### src/rtl/multicast_pkg.sv
// Shared types and constants for the multicast router: per-channel FSM states,
// channel indices and the FIFO depth legality check.
package multicast_pkg;

  typedef enum logic {
    IDLE = 1'b0,
    CAST = 1'b1
  } cast_state_t;

  localparam int CH_IFMAP = 0;
  localparam int CH_FLTR  = 1;
  localparam int CH_PSUM  = 2;

  // Pointer wrap relies on natural binary overflow, so depth must be 2^n, n >= 1.
  function automatic bit is_pow2(input int n);
    return (n >= 2) && ((n & (n - 1)) == 0);
  endfunction

endpackage

### src/rtl/multicast_router_cast_fifo.sv
// Synchronous FIFO of {mask, data} entries for one cast channel, with
// full/empty flags and an occupancy count.
module cast_fifo #(
  parameter int DW    = 32,
  parameter int MW    = 4,
  parameter int DEPTH = 4,
  parameter int CW    = $clog2(DEPTH + 1)
) (
  input  logic          clk,
  input  logic          rstn,
  input  logic          push,
  input  logic [DW-1:0] push_data,
  input  logic [MW-1:0] push_mask,
  input  logic          pop,
  output logic [DW-1:0] head_data,
  output logic [MW-1:0] head_mask,
  output logic          full,
  output logic          empty,
  output logic [CW-1:0] count
);

  localparam int AW = (DEPTH > 1) ? $clog2(DEPTH) : 1;

  logic [MW+DW-1:0] mem [DEPTH];
  logic [AW-1:0]    wr_ptr;
  logic [AW-1:0]    rd_ptr;
  logic [CW-1:0]    cnt;
  logic             do_push;
  logic             do_pop;

  assign full    = (cnt == CW'(DEPTH));
  assign empty   = (cnt == '0);
  assign count   = cnt;
  // A full FIFO refuses a push even when it is popped in the same cycle.
  assign do_push = push & ~full;
  assign do_pop  = pop & ~empty;

  assign {head_mask, head_data} = mem[rd_ptr];

  always_ff @(posedge clk) begin
    if (do_push) begin
      mem[wr_ptr] <= {push_mask, push_data};
    end
  end

  always_ff @(posedge clk) begin
    if (!rstn) begin
      wr_ptr <= '0;
      rd_ptr <= '0;
      cnt    <= '0;
    end else begin
      if (do_push) begin
        wr_ptr <= wr_ptr + 1'b1;
      end
      if (do_pop) begin
        rd_ptr <= rd_ptr + 1'b1;
      end
      if (do_push && !do_pop) begin
        cnt <= cnt + 1'b1;
      end else if (do_pop && !do_push) begin
        cnt <= cnt - 1'b1;
      end
    end
  end

endmodule

### src/rtl/multicast_router.sv
// Multicast router: per channel, a FIFO feeds a head register that is broadcast
// to every PE column named in its mask until each column has taken it.
//
// state | meaning
// IDLE  | no head loaded; pops the FIFO when enabled, dropping zero-mask entries
// CAST  | head loaded, at least one masked column still pending delivery
module multicast_router
  import multicast_pkg::*;
#(
  parameter int DATA_WIDTH = 16,
  parameter int NUM_COL    = 4,
  parameter int NUM_CH     = 3,
  parameter int FIFO_DEPTH = 4
) (
  input  logic                                         clk,
  input  logic                                         rstn,
  input  logic [NUM_CH-1:0]                            ch_en,
  input  logic [NUM_CH-1:0]                            in_valid,
  output logic [NUM_CH-1:0]                            in_ready,
  input  logic [NUM_CH-1:0][2*DATA_WIDTH-1:0]          in_data,
  input  logic [NUM_CH-1:0][NUM_COL-1:0]               in_mask,
  output logic [NUM_CH-1:0][2*DATA_WIDTH-1:0]          pe_data,
  output logic [NUM_CH-1:0][NUM_COL-1:0]               pe_valid,
  input  logic [NUM_CH-1:0][NUM_COL-1:0]               pe_ready,
  output logic [NUM_CH-1:0]                            cast_done,
  output logic [NUM_CH-1:0][$clog2(FIFO_DEPTH+1)-1:0]  fifo_count,
  output logic                                         busy
);

  localparam int DW2 = 2 * DATA_WIDTH;
  localparam int CW  = $clog2(FIFO_DEPTH + 1);

  if (!is_pow2(FIFO_DEPTH)) begin : g_bad_depth
    $error("multicast_router: FIFO_DEPTH must be a power of two >= 2");
  end

  logic [NUM_CH-1:0] busy_ch;

  assign busy = |busy_ch;

  for (genvar c = 0; c < NUM_CH; c++) begin : g_ch
    cast_state_t        state_q, state_d;
    logic [NUM_COL-1:0] pend_q, pend_d;
    logic [DW2-1:0]     head_q, head_d;
    logic               done_q, done_d;
    logic [NUM_COL-1:0] fire;
    logic               pop;
    logic [DW2-1:0]     push_data;
    logic [DW2-1:0]     f_data;
    logic [NUM_COL-1:0] f_mask;
    logic               f_full;
    logic               f_empty;
    logic [CW-1:0]      f_count;

    // Narrow channels only carry DATA_WIDTH bits; keep the upper half clean.
    if (c == CH_PSUM) begin : g_wide
      assign push_data = in_data[c];
    end else begin : g_narrow
      assign push_data = {{DATA_WIDTH{1'b0}}, in_data[c][DATA_WIDTH-1:0]};
    end

    cast_fifo #(
      .DW    (DW2),
      .MW    (NUM_COL),
      .DEPTH (FIFO_DEPTH),
      .CW    (CW)
    ) u_fifo (
      .clk       (clk),
      .rstn      (rstn),
      .push      (in_valid[c]),
      .push_data (push_data),
      .push_mask (in_mask[c]),
      .pop       (pop),
      .head_data (f_data),
      .head_mask (f_mask),
      .full      (f_full),
      .empty     (f_empty),
      .count     (f_count)
    );

    // Only ch_en gates the registered state/pending; pe_ready never feeds back.
    assign pe_valid[c]   = (state_q == CAST && ch_en[c]) ? pend_q : '0;
    assign fire          = pe_valid[c] & pe_ready[c];
    assign pe_data[c]    = head_q;
    assign cast_done[c]  = done_q;
    assign in_ready[c]   = ~f_full;
    assign fifo_count[c] = f_count;
    assign busy_ch[c]    = (state_q != IDLE) | ~f_empty;

    always_comb begin
      state_d = state_q;
      head_d  = head_q;
      done_d  = 1'b0;
      pop     = 1'b0;
      pend_d  = pend_q & ~fire;
      if (state_q == CAST && pend_d == '0) begin
        done_d  = 1'b1;
        state_d = IDLE;
      end
      // The head slot is free either in IDLE or on the edge the last column takes it.
      if (pend_d == '0 && !f_empty && ch_en[c]) begin
        pop = 1'b1;
        if (f_mask != '0) begin
          state_d = CAST;
          pend_d  = f_mask;
          head_d  = f_data;
        end
      end
    end

    always_ff @(posedge clk) begin
      if (!rstn) begin
        state_q <= IDLE;
        pend_q  <= '0;
        head_q  <= '0;
        done_q  <= 1'b0;
      end else begin
        state_q <= state_d;
        pend_q  <= pend_d;
        head_q  <= head_d;
        done_q  <= done_d;
      end
    end
  end

endmodule

### config.mk
export PLATFORM = asap7
export DESIGN_NAME = multicast_router
export DESIGN_NICKNAME = d
export VERILOG_FILES = /design/src/rtl/multicast_pkg.sv /design/src/rtl/multicast_router_cast_fifo.sv /design/src/rtl/multicast_router.sv
export SDC_FILE = /design/constraint.sdc
export NUM_CORES = 1
export LEC_CHECK = 0
export BUFFER_PORTS_ARGS = -buffer_cell BUFx2_ASAP7_75t_R
export CORE_MARGIN = 1.2
export CORE_UTILIZATION = 40
export CORNER = BC
export DETAILED_ROUTE_END_ITERATION = 6
export SLEW_MARGIN = 20
export SYNTH_ARGS = -nofsm -noshare
export SYNTH_HDL_FRONTEND = slang
export SYNTH_SLANG_ARGS = --single-unit
### constraint.sdc
# times in ps, capacitances in fF
create_clock -name clk -period 250 [get_ports clk]
set_input_delay 25 -clock clk [delete_from_list [all_inputs] [get_ports clk]]
set_output_delay 25 -clock clk [all_outputs]
set_load 5 [all_outputs]
==> impl_metrics.tcl, run 1 <==
set metrics [dict create \
    outcome "finished, final reports clean" \
    wire_per_inst_um 1.91 \
    grt_busiest_layer "M2" \
    synth_compound_area_share_pct 26.0 \
    worst_slew_pin_slew_ps 205 \
    utilization_pct 48.3 \
    grt_pass1_vias 18109 \
    grt_max_degree 85 \
    viasPerCell 6.51 \
    num_vias 19115 \
    path_delay_family "compound AO/OA/AOI/OAI gates" \
    ys.flop_type "DFFHQNx1" \
    insertion_delay_ps 74 \
    layout_commonest_cell "BUFx2" \
    ant_nets 0 \
    cts_buffers 23 \
    final_cell_mix "BUFx2, AO21x1, DFFHQNx1, NOR2x1, INVx1" \
    yosysUniqueCellTypes 32 \
    synthAdderAreaFrac_pct 0 \
    clock_skew_ps 8.65 \
    fp.dieW_um 28.4 \
    num_rows 95 \
    synth_seq_cells 413 \
    rr_worst_depth 6 \
    hold_viol 0 \
    clockBufferDepth 3 \
    hp-class "primary input to register" \
    leakage_nw 193 \
    coreArea_um2 666 \
    synth_warnings 1 \
    fin_tns_setup_ps 0 \
    required_ps 312 \
    peakVddDrop_v 0.0113 \
    htreeDepth 1 \
    cpMaxStageDelayCell "DFFHQNx3" \
    fmax_mhz 4050 \
    slew-limit-headroom_pct 35.9 \
    r2r-end "g_ch[2].head_q[1]$_SDFFE_PN0P_" \
    dieArea_um2 809 \
    path_cells "BUFx6f -> BUFx6f -> NAND2x1 -> OA211x2 -> AO21x1 -> OA211x2" \
    finalCritPeriodShare_pct 98.8 \
    syn-cell-area_um2 271 \
    drt_iter0_drc 353 \
    drive_gt1_share_pct 32.9 \
    synthArstFlopShare_pct 0 \
    dp_hpwl_mm 3.70 \
    dp_slack_ps 0.453 \
    firstDrtPassIters 4 \
    layout.cells.non_filler 2935 \
    wl_m3_mm 2.75 \
    timing.final.crit_period_ps 247 \
    ioPinCount 252 \
    cts.sinks 413 \
    cts_tree "done" \
    grt-ovfl-total 0 \
    p_per_area_mw_per_mm2 42400 \
    yosys.area_share.xor_xnor_pct 0.355 \
    rrSetupSlack_ps 3 \
    synth_simple_gate_area_share_pct 19.4 \
    critPathCapture "g_ch[2].head_q[1]$_SDFFE_PN0P_" \
    max_stage_delay_ps 49 \
    fillCellCount 3492 \
    post_synth_inst_count 2196 \
    wl_m2_mm 2.32 \
    route.m4.wl_um 380 \
    cp-start-kind "register" \
    max_cap_violations 0 \
    wl_mm 5.61 \
    nets 2809 \
    clk_pin_slew_ps 16 \
    critPathArrivalTime_ps 309 \
    syn_area_per_cell_um2 0.124 \
    layout_setup_ws_ps 2.93 \
    rsz0062_at_grt "false" \
    m2_usage_pct 19.0 \
    worst-path-stages 6 \
    diodes 0 \
    totalPowerFinal_mw 13.6 \
    use_m4_pct 1.66 \
    crit_path_max_fanout 84 \
    drc 0 \
    cts-root-buf "BUFx8" \
    gr-usage-m3_pct 17.5 \
    start_util_pct 40.7 \
    synth_comb_area_leader "compound AO/OA/AOI/OAI gates" \
    gp_congestion 0.543 \
    report.final.slew_viol_count 0 \
    fp.dieH_um 28.4 \
    grt_pass1_wl_mm 8.82 \
    numPortBuffers 187 \
    crit_buf_inv 2 \
    setup_viol 0 \
    grt_use_total_pct 8.16 \
    dp.cells 2523 \
    syn_to_final_growth_pct 18.5 \
    path_class "register to register" \
    endpoint_kind "register" \
    synth-seq-area-share_pct 44.4 \
]
## layer usage
metal / part of all wire (%) / vias up
M4: 6.8 / 159
M7: 0 / -
M2: 41 / 10223
M5: 2.8 / 0
M3: 49 / 687
M6: 0 / 0
M1: - / 8046
## how the worst min path moves through the flow
stage                      startpoint                                   to  slack, ps  cells past startpoint
after CTS                 in_data[88]  g_ch[2].u_fifo.mem[1][24]$_DFFE_PP_       0.07                      5
after global routing       in_mask[2]  g_ch[0].u_fifo.mem[1][18]$_DFFE_PP_        0.1                      5
after floorplan            in_mask[7]  g_ch[1].u_fifo.mem[1][19]$_DFFE_PP_         29                      1
final                      in_data[9]   g_ch[0].u_fifo.mem[1][9]$_DFFE_PP_          5                      5
after global placement     in_data[8]   g_ch[0].u_fifo.mem[2][8]$_DFFE_PP_         44                      2
after detailed placement   in_data[8]   g_ch[0].u_fifo.mem[0][8]$_DFFE_PP_         44                      2
## synth_stat cells, drive strengths merged (4+ instances only)
library cell	n	share of area, %
AND2	31	1.0
XNOR2	4	0.24
AO31	6	0.52
AND3	32	1.0
AO21	536	17
OA211	140	6.0
NOR2	390	13
OR3	9	0.29
NAND2	109	3.6
DFFHQN	413	44
AND4	7	0.26
AOI21	9	0.39
BUF	190	5.6
OAI21	8	0.34
INV	263	4.3
OR2	11	0.35
OR4	7	0.27
OA31	6	0.48
OA21	10	0.38
## flip-flops by register name, indices dropped and copies added (netlist names), named ones only
name / cells
g_ch.done_q: 3
g_ch.head_q: 64
g_ch.pend_q: 12
g_ch.state_q: 3
g_ch.u_fifo.count: 9
g_ch.u_fifo.mem: 304
g_ch.u_fifo.rd_ptr: 6
g_ch.u_fifo.wr_ptr: 6
## final cells by class
| type | count | area, um^2 | area share [%] |
|---|---|---|---|
| Clock inverter | 8 | 0.831 | 0.258 |
| Clock buffer | 33 | 8.62 | 2.68 |
| Timing Repair Buffer | 619 | 47.7 | 14.8 |
| Inverter | 263 | 11.6 | 3.59 |
| Tap cell | 238 | 6.94 | 2.16 |
| Multi-Input combinational cell | 1329 | 124 | 38.6 |
| Tie cell | 32 | 1.40 | 0.435 |
| Sequential cell | 413 | 121 | 37.5 |
## stage by stage
step	hold slack, ps	cell area [um^2]
2_1_floorplan	28.6	273
3_3_place_gp	44.2	285
3_5_place_dp	44.3	285
4_1_cts	0.0711	321
5_1_grt	0.117	322
6_report	4.54	322
## cell families after synthesis
logic type	after synthesis
xor+xnor	6
other cells	1
compound gates	727
buf+inv	453
simple gates	596
flops	413
## worst register-to-register path: stages, from the launching register on
cell and delay (ps):
DFFHQNx3 49, BUFx6f 21, BUFx6f 24, NAND2x1 89, OA211x2 23, AO21x1 12
OA211x2 18
## power breakdown
group	switching, mW	total, mW	internal [mW]
registers	0.882	5.64	4.76
logic	2.88	6.09	3.21
clock network	0.918	1.90	0.985
total	4.68	13.6	8.96
## timing repair
action                                  in CTS  in global routing
hold buffers                               365                  5
setup buffers                                0                  1
resized for setup                            0                  2
endpoints found under the setup margin       0                 45
hold endpoints to repair                   333                  9
Note: power is estimated with default switching activity, not from simulation.
==> run 2, diff against run 1 <==
--- a/config.mk
+++ b/config.mk
@@ -6,8 +6,9 @@
 export NUM_CORES = 1
 export LEC_CHECK = 0
 export BUFFER_PORTS_ARGS = -buffer_cell BUFx2_ASAP7_75t_R
+export CAP_MARGIN = 20
 export CORE_MARGIN = 1.2
-export CORE_UTILIZATION = 40
+export CORE_UTILIZATION = 30
 export CORNER = BC
 export DETAILED_ROUTE_END_ITERATION = 6
 export SLEW_MARGIN = 20
==> constraint.sdc (replaced) <==
# times in ps, capacitances in fF
create_clock -name clk -period 250 [get_ports clk]
set_input_delay 25 -clock clk [delete_from_list [all_inputs] [get_ports clk]]
set_output_delay 25 -clock clk [all_outputs]
set_load 0.5 [all_outputs]
==> run 2 against run 1 <==
  * The run now ends with negative setup slack unresolved
  * Sequential share of layout area shrank 0.85 points
  * Combinational power shrank 5.3%
  * Clock power grew 9%
  * Routed wire length grew 7.7%
  * Die area grew 30%
  * Critical endpoint is now g_ch[2].head_q[0]$_SDFFE_PN0P_
  * Largest cell class unchanged
  * Largest power group unchanged
==> impl_metrics.tcl, run 2 (same netlist as run 1, synthesis figures left out) <==
set metrics [dict create \
    outcome "complete, but fails checks" \
    violations "negative setup slack" \
    ant_nets 0 \
    cts_buffers 24 \
    fp.dieW_um 32.5 \
    hold_viol 0 \
    crit_path_max_fanout 111 \
    layout_commonest_cell "BUFx2" \
    clk_pin_slew_ps 15 \
    final_cell_mix "BUFx2, AO21x1, DFFHQNx1, NOR2x1, INVx1" \
    firstDrtPassIters 4 \
    cpMaxStageDelayCell "DFFHQNx3" \
    worst_slew_pin_slew_ps 142 \
    wl_mm 6.04 \
    rsz0062_at_grt "false" \
    start_util_pct 30.4 \
    grt_max_degree 129 \
    insertion_delay_ps 74 \
    clock_skew_ps 7.72 \
    combPwrFrac_pct 42.8 \
    p_per_area_mw_per_mm2 41000 \
    final_cell_area_um2 329 \
    drive_gt1_share_pct 34.0 \
    hp-class "primary input to register" \
    p_int_mw 9.13 \
    required_ps 315 \
    num_vias 19691 \
    top_register "g_ch.u_fifo.mem" \
    slew-limit-headroom_pct 55.7 \
    wl_m2_mm 2.40 \
    grt_pass1_vias 18799 \
    cp-start-kind "register" \
    swShare_pct 32.3 \
    dp_hpwl_mm 4.04 \
    max_cap_violations 0 \
    fmax_mhz 4000 \
    leakage_nw 200 \
    dp.cells 2564 \
    layout.cells.non_filler 3021 \
    path_class "register to register" \
    diodes 0 \
    peakVddDrop_v 0.00886 \
    numPortBuffers 187 \
    critPathArrivalTime_ps 315 \
    grt_pass1_wl_mm 9.33 \
    syn_to_final_growth_pct 21.3 \
    num_rows 110 \
    setup_viol 1 \
    cts_tree "done" \
    clkPwrFrac_pct 15.3 \
    viasPerCell 6.52 \
    dp_slack_ps -16.1 \
    htreeDepth 1 \
    top_regs "g_ch.u_fifo.mem x304, g_ch.head_q x64, g_ch.pend_q x12" \
    cts.sinks 413 \
    grt_use_total_pct 6.70 \
    seq_power_share_pct 41.9 \
    nets 2855 \
    p_switching_mw 4.35 \
    crit_buf_inv 3 \
    path_delay_family "buffers and inverters" \
    gp_congestion 0.549 \
    path_cells "BUFx3 -> BUFx24 -> BUFx24 -> NAND2x1 -> OA211x2 -> AO21x1 -> OA211x2" \
    clockBufferDepth 3 \
    utilization_pct 36.9 \
    wire_per_inst_um 2.00 \
    cts-root-buf "BUFx8" \
    dieArea_mm2 0.00105 \
    endpoint_kind "register" \
    place_area_um2 287 \
    layout_setup_ws_ps -0.199 \
    finalCritPeriodShare_pct 100 \
    max_stage_delay_ps 58 \
    holdWs_ps 5.90 \
    drc 0 \
    report.final.slew_viol_count 0 \
    route.m4.wl_um 464 \
    totalPowerFinal_mw 13.5 \
    largest_reg_flops 304 \
    grt-ovfl-total 0 \
    drt_iter0_drc 386 \
    fin_tns_setup_ps -0.199 \
    coreArea_um2 892 \
    fp.dieH_um 32.5 \
    timing.final.crit_period_ps 250 \
    ioPinCount 252 \
    wl_m3_mm 2.97 \
]
==> run 2: cell types whose count changed in the layout (fill, tap and decap cells not counted), moves of 2 or more <==
cell,before,now
INVx5,2,0
BUFx2,558,592
BUFx3,34,40
BUFx24,1,4
CKINVDCx5p33,0,3
INVx8,2,0
BUFx16f,20,22
BUFx6f,28,32
BUFx4f,6,4
==> run 2: cell type report <==
class | count | area [um^2]
Clock buffer | 36 | 9.77
Multi-Input combinational cell | 1329 | 124
Timing Repair Buffer | 664 | 52.1
Clock inverter | 8 | 1.60
Tie cell | 32 | 1.40
Inverter | 263 | 11.6
Sequential cell | 413 | 120
Fill cell | 4149 | 563
Tap cell | 276 | 8.05
==> run 2: per-layer routing <==
layer | global-route usage (%) | up-vias
M6 | 0 | 0
M4 | 1.68 | 178
M2 | 14.9 | 10575
M1 | - | 8140
M5 | 1.32 | 2
M7 | 0 | -
M3 | 14.4 | 796
==> run 2: power groups by stage <==
stage / Clock, mW / Combinational [mW] / Sequential [mW]
floorplan: 0 / 4.63 / 5.64
global placement: 0 / 5.32 / 5.73
detailed placement: 0 / 5.37 / 5.74
CTS: 2.10 / 5.76 / 5.66
global route: 2.17 / 6.08 / 5.72
finish: 2.07 / 5.77 / 5.65
==> run 2: tightest hold or removal path, delay by kind of cell <==
| family | cells | cell delay (ps) |
|---|---|---|
| compound gates | 1 | 15 |
| buf+inv | 4 | 50 |
==> run 2: timing repair <==
| action | in CTS | in global routing |
|---|---|---|
| endpoints found under the setup margin | 15 | 38 |
| setup buffers | 4 | 5 |
| pin swaps | 10 | 2 |
| gates resized for setup | 0 | 1 |
| hold buffers | 403 | 0 |
| hold endpoints to repair | 339 | 0 |
==> run 2: path summary, 6_finish.rpt <==
kind / depth (start not counted) / to / from / slack [ps]
max: 7 / g_ch[2].head_q[0]$_SDFFE_PN0P_ / register / -0.2
min: 5 / g_ch[1].u_fifo.mem[0][14]$_DFFE_PP_ / in_data[46] / 6
max reg2reg: 7 / g_ch[2].head_q[0]$_SDFFE_PN0P_ / register / -0.2
min reg2reg: 2 / register / g_ch[0].u_fifo.rd_ptr[0]$_SDFFE_PN0P_ / 44
==> run 3, diff against run 2 <==
--- a/config.mk
+++ b/config.mk
@@ -10,6 +10,7 @@
 export CORE_MARGIN = 1.2
 export CORE_UTILIZATION = 30
 export CORNER = BC
+export CTS_CLUSTER_SIZE = 14
 export DETAILED_ROUTE_END_ITERATION = 6
 export SLEW_MARGIN = 20
 export SYNTH_ARGS = -nofsm -noshare
==> constraint.sdc (replaced) <==
# times in ps, capacitances in fF
create_clock -name clk -period 230 [get_ports clk]
set_input_delay 23 -clock clk [delete_from_list [all_inputs] [get_ports clk]]
set_output_delay 23 -clock clk [all_outputs]
set_load 0.5 [all_outputs]
==> run 3 against run 2 <==
  * Combinational power grew 15%
  * First-iteration DRC count decreased by 4.7%
  * Largest power group unchanged
  * Setup slack got worse by 13 ps
  * Cell count shrank 0.40%
  * Flip-flop and latch count stayed put
  * Final area grew 0.17%
  * Routed wire length up 1.0%
  * The flow still finishes with violations (negative setup slack)
  * Sequential power grew 8.7%
  * Clock skew about the same
  * Sequential share of layout area shrank 0.061 points
  * Via count shrank 0.19%
==> impl_metrics.tcl, run 3 (same netlist as run 1, synthesis figures left out) <==
set metrics [dict create \
    finalCritPeriodShare_pct 106 \
    layout_setup_ws_ps -13.7 \
    dp.cells 2600 \
    largest_reg_flops 304 \
    required_ps 292 \
    grt_max_degree 65 \
    leakage_nw 203 \
    dp_slack_ps -17.8 \
    path_class "register to register" \
    diodes 0 \
    critPathArrivalTime_ps 306 \
    wl_mm 6.10 \
    ant_nets 0 \
    fmax_mhz 4100 \
    drive_gt1_share_pct 33.8 \
    firstDrtPassIters 4 \
    final_cell_area_um2 330 \
    grt_pass1_wl_mm 9.44 \
    dieArea_mm2 0.00105 \
    fin_tns_setup_ps -319 \
    dp_hpwl_mm 4.13 \
    htreeDepth 2 \
    rrSetupSlack_ps -14 \
    multiInputGateArea_um2 125 \
    max_cap_violations 0 \
    grt_use_total_pct 6.83 \
    num_vias 19653 \
    outcome "complete, but fails checks" \
    timing.final.crit_period_ps 244 \
    final_cell_mix "AO21x1, BUFx2, DFFHQNx1, NOR2x1, INVx1" \
    seqCellArea_um2 120 \
    rsz0062_at_grt "true" \
    top_register "g_ch.u_fifo.mem" \
    hold_end "g_ch[2].u_fifo.mem[1][18]$_DFFE_PP_" \
    hp-class "primary input to register" \
    crit_path_max_fanout 9 \
    gp_congestion 0.548 \
    min_from "in_data[82]" \
    cp-start-kind "register" \
    ioPinCount 252 \
    whs_path_depth 5 \
    r2r-end "g_ch[2].head_q[10]$_SDFFE_PN0P_" \
    layout.cells.non_filler 3009 \
    utilization_pct 37.0 \
    fp.dieW_um 32.5 \
    clk_pin_slew_ps 10 \
    rr_worst_depth 9 \
    drc 0 \
    wire_per_inst_um 2.03 \
    cts-root-buf "BUFx8" \
    slew-limit-headroom_pct 55.5 \
    start_util_pct 30.4 \
    grt_pass1_vias 18692 \
    endpoint_kind "register" \
    cts_buffers 35 \
    worst_slew_pin_slew_ps 143 \
    layout_commonest_cell "AO21x1" \
    drt_iter0_drc 368 \
    p_per_area_mw_per_mm2 46200 \
    violations "negative setup slack" \
    fillCellCount 4244 \
    numPortBuffers 187 \
    insertion_delay_ps 70 \
    nets 2852 \
    place_area_um2 290 \
    syn_to_final_growth_pct 21.5 \
    totalPowerFinal_mw 15.2 \
    clock_skew_ps 7.76 \
    hold_viol 0 \
    fp.dieH_um 32.5 \
    report.final.slew_viol_count 0 \
    viasPerCell 6.53 \
    coreArea_um2 892 \
    setup_viol 32 \
    num_rows 110 \
    grt-ovfl-total 0 \
    cts.sinks 413 \
    peakVddDrop_v 0.0126 \
    holdWs_ps 4.97 \
    top_regs "g_ch.u_fifo.mem x304, g_ch.head_q x64, g_ch.pend_q x12" \
    clockBufferDepth 3 \
    cts_tree "done" \
]
[run 3: cell types whose count changed in the layout (fill, tap and decap cells not counted), moves of 4 or more]
cell	before	now
BUFx16f	22	32
BUFx2	592	533
BUFx6f	32	36
BUFx3	40	81
BUFx24	4	0
[run 3: area by class of cell]
class	count	area share, %
Clock inverter	1	0.0221
Inverter	263	3.51
Tap cell	276	2.44
Clock buffer	45	3.60
Multi-Input combinational cell	1331	37.8
Sequential cell	413	36.5
Timing Repair Buffer	648	15.7
Tie cell	32	0.424
[run 3: timing repair]
item | CTS | global route
setup buffers | 8 | 8
hold buffers | 339 | 0
resized for setup | 14 | 10
setup endpoints to repair | 34 | 57
pin swaps | 9 | 6
hold endpoints to repair | 330 | 0
gates cloned | 3 | 5
[run 3: worst max path at each step]
stage                          startpoint                              end  slack [ps]  cells after the start
6_report                         register  g_ch[2].head_q[10]$_SDFFE_PN0P_         -14                      9
5_1_grt                          register  g_ch[2].head_q[10]$_SDFFE_PN0P_         -18                      9
4_1_cts                          register  g_ch[2].head_q[14]$_SDFFE_PN0P_          -9                      9
3_5_place_dp                     register   g_ch[2].head_q[4]$_SDFFE_PN0P_         -18                      7
3_3_place_gp                     register   g_ch[2].head_q[2]$_SDFFE_PN0P_         -14                      7
2_1_floorplan  g_ch[2].state_q$_SDFF_PN0_  g_ch[2].head_q[10]$_SDFFE_PN0P_           1                      8
[run 3: critical path: stages (launching register included)]
cell and delay (ps):
DFFHQNx3 48, BUFx6f 18, NAND2x1 6, OA211x2 25, AO21x1 19, OR4x2 42
BUFx6f 21, BUFx12f 15, AO21x1 14, OA211x2 25
[run 3: metal layers]
layer | part of all wire [%] | global-route usage, % | wire [um]
M5 | 4.1 | 1.80 | 247
M4 | 7.5 | 1.70 | 457
M3 | 49 | 14.3 | 2970
M2 | 40 | 15.3 | 2430
M6 | 0 | 0 | 0
M7 | 0 | 0 | 0
[run 3: where the power goes]
group / total, mW / switching, mW / internal [mW]
clock network: 2.46 / 1.03 / 1.43
registers: 6.14 / 0.943 / 5.19
logic: 6.63 / 2.85 / 3.78
